==> config.mk <==
export PLATFORM = asap7
export DESIGN_NAME = mux_scan_ctrl_flat
export DESIGN_NICKNAME = d
export VERILOG_FILES = /design/src/rtl/mux_scan_ctrl_pkg.sv /design/src/rtl/mux_scan_ctrl_if.sv /design/src/rtl/mux_scan_timer.sv /design/src/rtl/mux_scan_ctrl.sv /design/src/flat_wrapper.sv
export SDC_FILE = /design/constraint.sdc
export NUM_CORES = 1
export LEC_CHECK = 0
export ABC_AREA = 1
export BUFFER_PORTS_ARGS = -buffer_cell BUFx2_ASAP7_75t_R
export CAP_MARGIN = 25
export CORE_MARGIN = 1.5
export CORE_UTILIZATION = 30
export CORNER = TC
export DETAILED_ROUTE_END_ITERATION = 10
export PLACE_DENSITY = 0.54
export SYNTH_ARGS = -nofsm -noshare
export SYNTH_HDL_FRONTEND = slang
export SYNTH_SLANG_ARGS = --single-unit
export TNS_END_PERCENT = 5
==> constraint.sdc <==
# times in ps, capacitances in fF
create_clock -name clk -period 263 [get_ports clk]
set_input_delay 52.6 -clock clk [delete_from_list [all_inputs] [get_ports clk]]
set_output_delay 52.6 -clock clk [all_outputs]
set_load 2 [all_outputs]
==> src/rtl/mux_scan_ctrl_pkg.sv <==
// rtl/mux_scan_ctrl_pkg.sv - shared encodings, widths and helpers for the mux scan sequencer
package mux_scan_ctrl_pkg;

   localparam int N_CH  = 4;
   localparam int SEL_W = 2;
   localparam int CNT_W = 4;

   localparam logic [1:0] ST_IDLE   = 2'd0;
   localparam logic [1:0] ST_SETTLE = 2'd1;
   localparam logic [1:0] ST_SAMPLE = 2'd2;
   localparam logic [1:0] ST_DONE   = 2'd3;

   typedef logic [SEL_W-1:0] sel_t;
   typedef logic [N_CH-1:0]  frame_t;

   function automatic logic frame_parity(input frame_t f);
      return ^f;
   endfunction

endpackage

==> src/rtl/mux_scan_ctrl_if.sv <==
// rtl/mux_scan_ctrl_if.sv - frame output handshake bundle; frame_par exists only with MUX_SCAN_PARITY_EN
interface mux_scan_ctrl_if;
   import mux_scan_ctrl_pkg::*;

   frame_t frame;
   logic   frame_valid;
   logic   frame_ready;
`ifdef MUX_SCAN_PARITY_EN
   logic   frame_par;

   modport master (output frame, output frame_valid, output frame_par, input frame_ready);
   modport slave  (input frame, input frame_valid, input frame_par, output frame_ready);
`else
   modport master (output frame, output frame_valid, input frame_ready);
   modport slave  (input frame, input frame_valid, output frame_ready);
`endif

endinterface

==> src/rtl/mux_scan_timer.sv <==
// rtl/mux_scan_timer.sv - settle counter with clear/enable; done flags the last settle cycle
module mux_scan_timer
   import mux_scan_ctrl_pkg::*;
#(
   parameter int SETTLE_CYC = 2
) (
   input  logic clk,
   input  logic rst_n,
   input  logic clr,
   input  logic en,
   output logic done
);

   logic [CNT_W-1:0] cnt_q;
   logic [CNT_W-1:0] cnt_d;

   always_comb begin
      cnt_d = cnt_q;
      if (clr) begin
         cnt_d = '0;
      end else if (en) begin
         cnt_d = cnt_q + CNT_W'(1);
      end
   end

   always_ff @(posedge clk or negedge rst_n) begin
      if (!rst_n) begin
         cnt_q <= '0;
      end else begin
         cnt_q <= cnt_d;
      end
   end

   assign done = en && (cnt_q == CNT_W'(SETTLE_CYC - 1));

endmodule

==> src/rtl/mux_scan_ctrl.sv <==
// rtl/mux_scan_ctrl.sv - walks a 4:1 mux select, samples M per channel and offers a 4-bit frame
// Optional frame parity output enabled by MUX_SCAN_PARITY_EN.
module mux_scan_ctrl
   import mux_scan_ctrl_pkg::*;
#(
   parameter int SETTLE_CYC = 2
) (
   input  logic                   clk,
   input  logic                   rst_n,
   input  logic                   start,
   input  logic                   cont,
   input  logic                   abort,
   input  logic                   m_in,
   output logic [SEL_W-1:0]       sel,
   output logic                   busy,
   mux_scan_ctrl_if.master        fo
);

   logic [1:0] state_q, state_d;
   sel_t       sel_q, sel_d;
   logic [2:0] asm_q, asm_d;
   frame_t     frame_q, frame_d;
   logic       valid_q, valid_d;
   logic       tmr_clr;
   logic       tmr_en;
   logic       tmr_done;

   assign tmr_en  = (state_q == ST_SETTLE);
   assign tmr_clr = (state_q != ST_SETTLE) || abort;

   mux_scan_timer #(
      .SETTLE_CYC (SETTLE_CYC)
   ) u_timer (
      .clk   (clk),
      .rst_n (rst_n),
      .clr   (tmr_clr),
      .en    (tmr_en),
      .done  (tmr_done)
   );

   always_comb begin
      state_d = state_q;
      sel_d   = sel_q;
      asm_d   = asm_q;
      frame_d = frame_q;
      valid_d = valid_q;
      // abort outranks every other input once a scan is underway
      if (abort && (state_q != ST_IDLE)) begin
         state_d = ST_IDLE;
         sel_d   = '0;
         asm_d   = '0;
         valid_d = 1'b0;
      end else begin
         case (state_q)
            ST_IDLE: begin
               if (start) begin
                  state_d = ST_SETTLE;
                  sel_d   = '0;
               end
            end
            ST_SETTLE: begin
               if (tmr_done) begin
                  state_d = ST_SAMPLE;
               end
            end
            ST_SAMPLE: begin
               if (sel_q != sel_t'(N_CH - 1)) begin
                  asm_d[sel_q] = m_in;
                  sel_d        = sel_q + sel_t'(1);
                  state_d      = ST_SETTLE;
               end else begin
                  frame_d = {m_in, asm_q};
                  valid_d = 1'b1;
                  state_d = ST_DONE;
               end
            end
            ST_DONE: begin
               if (fo.frame_ready) begin
                  valid_d = 1'b0;
                  if (cont || start) begin
                     state_d = ST_SETTLE;
                     sel_d   = '0;
                  end else begin
                     state_d = ST_IDLE;
                  end
               end
            end
            default: begin
               state_d = ST_IDLE;
            end
         endcase
      end
   end

   always_ff @(posedge clk or negedge rst_n) begin
      if (!rst_n) begin
         state_q <= ST_IDLE;
         sel_q   <= '0;
         asm_q   <= '0;
         frame_q <= '0;
         valid_q <= 1'b0;
      end else begin
         state_q <= state_d;
         sel_q   <= sel_d;
         asm_q   <= asm_d;
         frame_q <= frame_d;
         valid_q <= valid_d;
      end
   end

`ifdef MUX_SCAN_PARITY_EN
   logic par_q;
   logic par_d;

   assign par_d = frame_parity(frame_d);

   always_ff @(posedge clk or negedge rst_n) begin
      if (!rst_n) begin
         par_q <= 1'b0;
      end else begin
         par_q <= par_d;
      end
   end

   assign fo.frame_par = par_q;
`endif

   assign sel            = sel_q;
   assign busy           = (state_q != ST_IDLE);
   assign fo.frame       = frame_q;
   assign fo.frame_valid = valid_q;

endmodule
==> src/flat_wrapper.sv <==
// flat-port wrapper written by rule: the top's interface ports become plain ports
module mux_scan_ctrl_flat import mux_scan_ctrl_pkg::*;
#(
   parameter int SETTLE_CYC = 2
)
  (clk, rst_n, start, cont, abort, m_in, sel, busy, fo_frame, fo_frame_valid, fo_frame_ready);
  mux_scan_ctrl_if fo_i ();
  input  logic clk;
  input  logic rst_n;
  input  logic start;
  input  logic cont;
  input  logic abort;
  input  logic m_in;
  output logic [SEL_W-1:0] sel;
  output logic busy;
  output wire logic [$bits(fo_i.frame)-1:0] fo_frame;
  output wire logic [$bits(fo_i.frame_valid)-1:0] fo_frame_valid;
  input wire logic [$bits(fo_i.frame_ready)-1:0] fo_frame_ready;
  assign fo_frame = fo_i.frame;
  assign fo_frame_valid = fo_i.frame_valid;
  assign fo_i.frame_ready = fo_frame_ready;
  mux_scan_ctrl #(.SETTLE_CYC(SETTLE_CYC)) u_core (.clk(clk), .rst_n(rst_n), .start(start), .cont(cont), .abort(abort), .m_in(m_in), .sel(sel), .busy(busy), .fo(fo_i));
endmodule
=== Word level (Yosys, flattened, before mapping) ===
Index checks and enable logic that the tools add are counted.

* $lt $le $gt $ge: 2
* Bitwise gates (word level): 2
* Reductions and logical operators: 17
* Eq/ne operators: 12
* Muxes and demuxes: 25
* $add $sub $neg: 2

{| class="wikitable"
|+ Operator list
! operator !! number
|-
| 2-bit 2-to-1 mux || 10
|-
| 3-bit 2-to-1 mux || 3
|-
| 3-bit by 1-bit inequality test with 1-bit output (second input constant) || 3
|-
| 3-bit by 2-bit inequality test with 1-bit output (second input constant) || 3
|-
| 3-bit AND reduction || 3
|-
| 4-bit 2-to-1 mux || 2
|-
| 2-bit one-hot mux with 4 select lines || 1
|-
| 2-bit nonzero test || 4
|-
| 2-bit one-hot mux with 3 select lines || 1
|-
| 1-bit 2-to-1 mux || 5
|-
| 5-bit AND reduction || 1
|-
| 4-bit by 1-bit adder with 4-bit output (second input constant) || 1
|-
| 2-bit == test (second input constant) || 2
|-
| 4-bit by 1-bit == test with 1-bit output (second input constant) || 1
|-
| 4-bit nonzero test || 1
|-
| 3-bit bitwise mux || 1
|-
| 1-bit logical AND || 3
|-
| 2-bit by 3-bit less-than comparator with 1-bit output (second input constant) || 1
|-
| 3-bit nonzero test || 1
|-
| 2-bit by 1-bit adder with 2-bit output (second input constant) || 1
|-
| 1-bit demux with 2-bit select || 1
|-
| 2-bit by 1-bit == test with 1-bit output (second input constant) || 1
|-
| 2-bit by 1-bit >= comparator with 1-bit output (second input constant) || 1
|-
| 2-bit logical NOT || 1
|-
| 6 further kinds || 8
|}

* Word-level logic and storage cells: 66
* Flip-flop bits (word level): 16
* Input bits: 7

=== Longest topological paths before layout ===
Gate-level depths: netlist of the first run.

* Word-level depth: 8
* Gate-level depth with buffers: 7
* Depth with buffers taken out: 6

=== Hierarchy ===
From an unflattened synthesis of the first run, not the netlist that was laid out.

* Cell total of the unflattened synthesis: 108
* Area, all modules: 14.711 sq um

{| class="wikitable"
|+ Modules (own cells, without submodules)
! module !! instances !! cells an instance !! area an instance (sq um)
|-
| mux_scan_ctrl || 1 || 84 || 11.241
|-
| mux_scan_timer || 1 || 24 || 3.470
|}

=== Worst setup path before layout of the first run ===
OpenSTA, ideal clock, no wires.

* Kind: register to register
* Start: reg u_core.state_q[0]
* End: reg u_core.state_q[1]
* Path slack: 56.6 ps
* Period minus slack after synthesis: 206.4 ps
* Buffers on the path: 1
* Data required time: 239.0 ps
* Data arrival time: 182.4 ps
* Cell stages (with the launch flop): 8
* Cell sequence: DFFASRHQNx1 BUFx12f INVx3 NAND2x1 NOR2x2 AOI21x1 INVx1 OAI21x1

* Longest elaborated chain between the ends: 4
* Elaborated cells between the ends (all ways): 13

{| class="wikitable"
|+ Ends and longest elaborated chain
! what !! RTL line !! source
|-
| start, declared || mux_scan_ctrl.sv:19 || <nowiki>logic [1:0] state_q, state_d;</nowiki>
|-
| start signal, assigned || mux_scan_ctrl.sv:103 || <nowiki>state_q <= state_d;</nowiki>
|-
| 2-bit by 1-bit == test with 1-bit output or 2-bit nonzero test (tied branches) || mux_scan_ctrl.sv:28, mux_scan_ctrl.sv:54, mux_scan_ctrl.sv:48 ||
|-
| 1-bit logical AND, on equally long branches || mux_scan_timer.sv:34, mux_scan_ctrl.sv:48 ||
|-
| 3-bit by 1-bit inequality test with 1-bit output (no line) or 3-bit by 2-bit inequality test with 1-bit output (tied branches) || n/a ||
|-
| 3-bit AND reduction (no line) || n/a ||
|}

Several ways; a longest one is shown, not always the timed one.
A chain may end at the register's enable or synchronous reset.

=== Worst setup path in the final report of the first run ===
* Start: reg u_core.state_q[1]
* End: out busy

* Longest elaborated chain between the ends: 1

{| class="wikitable"
|+ Ends and longest elaborated chain
! what !! RTL line !! source
|-
| 2-bit nonzero test || mux_scan_ctrl.sv:129 || <nowiki>assign busy = (state_q != ST_IDLE);</nowiki>
|-
| end, declared || flat_wrapper.sv:15 || <nowiki>output logic busy;</nowiki>
|}

Every way passes these cells.

==> impl_metrics.json, run 1 <==
{
  "swShare_pct": 43.5,
  "clock_latency_ps": 44,
  "htreeDepth": 1,
  "ctsHoldBuffers": 0,
  "p_leak_nw": 11.6,
  "post-route-period-util_pct": 91.9,
  "gp_congestion": 0.503,
  "numClockSinks": 16,
  "r2r_setup_slack_ps": 33,
  "whs_ps": 10.0,
  "areaGrowthSynthToFinish_pct": 23.9,
  "io_buffers": 14,
  "rsz0062_at_grt": "false",
  "finalSetupViolCount": 0,
  "yosys_warnings": 1,
  "crit_path_max_fanout": 4,
  "cts_buffers": 3,
  "cts_buffer_depth": 2,
  "outcome": "complete, no violations",
  "fin_skew_ps": 3.69,
  "ir_drop_mv": 2.49,
  "combPwrFrac_pct": 50.7,
  "grt_pass1_vias": 916,
  "p_switching_mw": 0.114,
  "routed_via_density": 4.90,
  "num_rows": 25,
  "pin_count": 15,
  "maxClockFrequency_mhz": 4140,
  "reg2reg_from": "u_core.state_q[1]",
  "hpwlAfterDp_um": 190,
  "synth-seq-cells": 16,
  "drt_pass1_iterations": 2,
  "critical_path_class": "register to output port",
  "clk_pin_slew_ps": 29,
  "internal_power_mw": 0.148,
  "grt_usage_pct": 3.21,
  "initial_utilization_pct": 30.8,
  "dieArea_sq_um": 97.8,
  "layout_common_cells": "17 x NOR2x1, 17 x BUFx2, 16 x DFFASRHQNx1, 16 x TIEHIx1, 13 x INVx1",
  "synthCells": 102,
  "arrival_ps": 189,
  "drc": 0,
  "ys_seq_area_share_pct": 42.6,
  "wirelength_um": 238,
  "cts_root_buffer": "BUFx2",
  "p_seq_share_pct": 31.3,
  "ant_nets": 0,
  "avgSynthCellArea_sq_um": 0.140,
  "required_ps": 210,
  "reg2reg_depth": 6,
  "max_slew_margin_pct": 77.4,
  "core_sq_um": 46.3,
  "hold_path.class": "input port to asynchronous set/reset pin",
  "hold_viol": 0,
  "nets": 145,
  "period_minus_slack_ps": 242,
  "die_x_um": 9.89,
  "vias": 916,
  "startpoint_type": "register",
  "layout-drive-gt1-share_pct": 32.1,
  "grt_max_degree": 17,
  "final.setup.tns_ps": 0,
  "antennaDiodeCount": 0,
  "syn-cell-area_sq_um": 14.2,
  "die_h_um": 9.89,
  "powerDensity_mw_per_mm2": 14900,
  "grt_overflow_total": 0,
  "synth_cell_types": 24,
  "clockPowerShare_pct": 18.0,
  "reg2reg_to": "u_core.sel[1]",
  "drv_cap": 0,
  "slew_violations": 0,
  "drt_iter0_markers": 5,
  "worst_pin_slew_ps": 72.4,
  "grt_pass1_wl_um": 408,
  "wl_per_cell_um": 1.27,
  "cts_tree": "done",
  "cp-end-kind": "output port"
}
==> layout make-up <==
cell class              count  area, sq um
clock buffers               4        0.394
fillers                   245         28.6
inverters                  18        0.977
multi-input cells          64         6.60
flip-flops and latches     16         6.07
well taps                  50         1.46
tie cells                  16        0.700
repair buffers             19         1.46
==> per-stage QoR <==
| step | setup slack (ps) | utilization [%] | cells | cell area (sq um) | power (mW) |
|---|---|---|---|---|---|
| 6_report | 21.4 | 38.1 | 187 | 17.7 | 0.262 |
| 5_1_grt | 14.8 | 38.1 | 187 | 17.7 | 0.274 |
| 4_1_cts | 0.400 | 38.0 | 186 | 17.6 | 0.263 |
| 3_5_place_dp | 30.2 | 36.9 | 181 | 17.1 | 0.212 |
| 3_3_place_gp | 33.7 | 36.9 | 181 | 17.1 | 0.211 |
| 2_1_floorplan | 56.6 | - | 117 | 14.9 | 0.203 |
==> critical path, stage by stage, from the launching register on <==
cell,delay [ps]
DFFASRHQNx1,79
BUFx3,32
NAND2x2,12
BUFx2,22
==> how the worst max path moves through the flow <==
stage                       from  cells past startpoint                 to  slack (ps)
2_1_floorplan  u_core.state_q[0]                      7  u_core.state_q[1]          57
3_3_place_gp   u_core.state_q[0]                      6    u_core.asm_q[2]          34
3_5_place_dp   u_core.state_q[1]                      5  u_core.state_q[1]          30
4_1_cts        u_core.state_q[1]                      3               busy         0.4
5_1_grt        u_core.state_q[1]                      3               busy          15
6_report       u_core.state_q[1]                      3               busy          21
==> layer usage <==
metal | vias to the layer above | track usage (%) | routed length [um]
M1 | 366 | - | -
M2 | 507 | 6.67 | 93
M3 | 33 | 6.51 | 121
M4 | 10 | 1.56 | 15
M5 | 0 | 0.851 | 8
M6 | 0 | 0 | 0
M7 | - | 0 | 0
==> power by group through the flow <==
stage / Clock, mW / Sequential [mW] / Combinational (mW)
2_1_floorplan: 0 / 0.0817 / 0.121
3_3_place_gp: 0 / 0.0910 / 0.120
3_5_place_dp: 0 / 0.0916 / 0.120
4_1_cts: 0.0487 / 0.0846 / 0.130
5_1_grt: 0.0514 / 0.0831 / 0.140
6_report: 0.0473 / 0.0821 / 0.133
==> flip-flops by register name, indices dropped and copies added (netlist names) <==
signal / cells
u_core.asm_q: 3
u_core.fo.frame: 4
u_core.u_timer.cnt_q: 4
u_core.state_q: 2
u_core.sel: 2
u_core.fo.frame_valid: 1
==> Yosys cell counts, drive strengths merged <==
master      n  share of area, %
AND2        3               1.8
AND3        3               1.8
AO21        6               4.0
AOI21       4               3.3
BUF         3               3.9
DFFASRHQN  16                43
INV        18               6.9
NAND2      13               9.2
NAND3       2               2.3
NOR2       18                11
NOR3        2               3.2
OA21        5               3.6
OAI21       4               3.3
OR3         4               2.5
TIEHI       1              0.31
==> kinds of logic (layout without fill, tap and decap cells) <==
logic type | count (synthesis) | after routing | synth area share (%)
AND/OR/NAND/NOR | 45 | 45 | 32.2
buffers and inverters | 21 | 41 | 10.7
flip-flops | 16 | 16 | 42.6
AO/OA/AOI/OAI | 19 | 19 | 14.1
other | 1 | 16 | 0.307
==> timing repair <==
| item | in CTS | in global routing |
|---|---|---|
| gates resized for setup | 0 | 0 |
| setup endpoints to repair | 1 | 1 |
| endpoints found under the hold margin | 0 | 0 |
| setup buffers | 1 | 1 |
| cloned | 0 | 0 |
Note: power is estimated with default switching activity, not from simulation.
==> inputs of run 2 (changes only) <==
--- a/config.mk
+++ b/config.mk
@@ -15,5 +15,7 @@
 export PLACE_DENSITY = 0.54
 export SYNTH_ARGS = -nofsm -noshare
 export SYNTH_HDL_FRONTEND = slang
+export SYNTH_HIERARCHICAL = 1
+export SYNTH_MINIMUM_KEEP_SIZE = 0
 export SYNTH_SLANG_ARGS = --single-unit
 export TNS_END_PERCENT = 5
==> impl_metrics.json, run 2 <==
{
  "post_synth_and_or_nand_nor_area_fraction_pct": 32.2,
  "powerDensity_mw_per_mm2": 14300,
  "cts_buffer_depth": 2,
  "core_sq_um": 47.0,
  "ys.flop_type": "DFFASRHQNx1",
  "hold_viol": 0,
  "synth_top_area_share_pct": 41.2,
  "post-route-period-util_pct": 96.4,
  "grt_max_degree": 17,
  "synth_comb_area_leader": "simple AND/OR/NAND/NOR gates",
  "htreeDepth": 1,
  "reg2reg_to": "u_core/state_q[0]",
  "arrival_ps": 201,
  "io_buffers": 14,
  "ys_seq_area_share_pct": 41.2,
  "grt_pass1_vias": 926,
  "grt_overflow_total": 0,
  "num_rows": 25,
  "synth_common_cells": "19 x INVx1, 16 x DFFASRHQNx1, 9 x NAND2x1",
  "ctsHoldBuffers": 0,
  "yosysTopAreaCell": "DFFASRHQNx1",
  "startpoint_type": "register",
  "synthXorXnorAreaFrac_pct": 0,
  "die_h_um": 10.0,
  "synth-seq-cells": 16,
  "gp_congestion": 0.476,
  "wl_per_cell_um": 1.34,
  "avgSynthCellArea_sq_um": 0.136,
  "async_flop_share_pct": 100,
  "cts_resized": 0,
  "cts_root_buffer": "BUFx2",
  "max_slew_margin_pct": 76.8,
  "cp-end-kind": "output port",
  "pin_count": 15,
  "clk_pin_slew_ps": 31,
  "cts_buffers": 3,
  "drt_pass1_iterations": 1,
  "final_core_util_pct": 39.3,
  "drc": 0,
  "slew_violations": 0,
  "yosys_warnings": 34,
  "drv_cap": 0,
  "cts_tree": "done",
  "yosys-top-cells-area": "DFFASRHQNx1 41%, AOI21x1 6.3%, OAI21x1 6.3%",
  "wirelength_um": 258,
  "grt_pass1_wl_um": 416,
  "syn-cell-area_sq_um": 14.7,
  "period_minus_slack_ps": 254,
  "hold_path.class": "input port to asynchronous set/reset pin",
  "outcome": "complete, no violations",
  "maxClockFrequency_mhz": 3940,
  "required_ps": 210,
  "postCtsSetupBuffers": 0,
  "final_common_cell": "INVx1",
  "ir_drop_mv": 2.68,
  "hpwlAfterDp_um": 206,
  "ant_nets": 0,
  "layout_common_cells": "18 x INVx1, 17 x BUFx2, 16 x DFFASRHQNx1, 16 x TIEHIx1",
  "synthCells": 108,
  "p_leak_nw": 12.6,
  "fin_skew_ps": 3.78,
  "areaGrowthSynthToFinish_pct": 25.6,
  "antennaDiodeCount": 0,
  "layout-drive-gt1-share_pct": 33.6,
  "synth_cell_types": 26,
  "nets": 151,
  "finalSetupViolCount": 0,
  "die_x_um": 10.0,
  "critical_path_class": "register to output port",
  "synth-compound-area-share_pct": 17.4,
  "final_area_sq_um": 18.5,
  "final.setup.tns_ps": 0,
  "initial_utilization_pct": 31.3,
  "worst_pin_slew_ps": 74.2,
  "routed_via_density": 5.11,
  "numClockSinks": 16,
  "post_dp_cell_area_sq_um": 17.9,
  "synth.most_common_cell": "INVx1",
  "vias": 987,
  "synth_fa_ha_area_share_pct": 0,
  "reg2reg_from": "u_core/state_q[0]",
  "clock_latency_ps": 44,
  "grt_usage_pct": 3.28,
  "reg2reg_depth": 9,
  "crit_path_max_fanout": 5,
  "rsz0062_at_grt": "false",
  "r2r_setup_slack_ps": 15,
  "dieArea_sq_um": 100,
  "drt_iter0_markers": 0
}
==> run 2: cell types whose count changed after synthesis, moves of 3 or more <==
cell,previous run,this run
AND3x1,3,6
AOI21x1,4,8
INVx1,13,19
NOR2x1,17,8
OAI21x1,4,8
==> run 2: layout make-up <==
type	count	area, sq um
repair buffers	18	1.37
fillers	245	28.5
clock buffers	4	0.394
flip-flops and latches	16	6.07
well taps	50	1.46
inverters	23	1.12
multi-input cells	66	7.36
tie cells	16	0.700
==> run 2: power by group <==
part	internal [mW]	switching, mW	total [mW]
registers	0.0620	0.0119	0.0739
logic	0.0539	0.0880	0.142
clock network	0.0245	0.0239	0.0484
total	0.140	0.124	0.264
==> run 2: kinds of logic (layout without fill, tap and decap cells) <==
kind of cell / Yosys count / count (layout)
compound gates: 23 / 23
other cells: 2 / 16
simple gates: 43 / 43
flops: 16 / 16
buf+inv: 24 / 45
==> run 2: routing by layer <==
layer / track usage, % / vias up / wire length (um) / part of all wire (%)
M1: - / 388 / - / -
M5: 1.44 / 0 / 12 / 4.7
M6: 0 / 0 / 0 / 0
M2: 6.56 / 551 / 101 / 39
M3: 6.85 / 36 / 134 / 52
M4: 1.02 / 12 / 9 / 3.5
M7: 0 / - / 0 / 0
==> run 2: worst max path at each step <==
| stage | cells past startpoint | endpoint | start |
|---|---|---|---|
| after detailed placement | 9 | u_core/state_q[0] | u_core/state_q[0] |
| after CTS | 3 | busy | u_core/state_q[0] |
| after floorplan | 9 | u_core/state_q[0] | u_core/state_q[0] |
| after global routing | 3 | busy | u_core/state_q[1] |
| final | 3 | busy | u_core/state_q[1] |
| after global placement | 9 | u_core/state_q[0] | u_core/state_q[0] |
==> run 2: critical path, stage by stage, from the launching register on <==
cell,delay [ps]
DFFASRHQNx1,74
BUFx3,34
NAND2x2,21
BUFx2,26
==> run 2: stage by stage <==
stage | std cells | hold slack [ps] | total power, mW | worst slack (ps)
2_1_floorplan | 122 | 31.4 | 0.186 | -7.00
3_3_place_gp | 187 | 57.1 | 0.209 | 18.2
3_5_place_dp | 187 | 57.1 | 0.211 | 12.8
4_1_cts | 191 | 8.25 | 0.260 | 3.53
5_1_grt | 193 | 6.97 | 0.276 | 1.85
6_report | 193 | 9.57 | 0.264 | 9.44
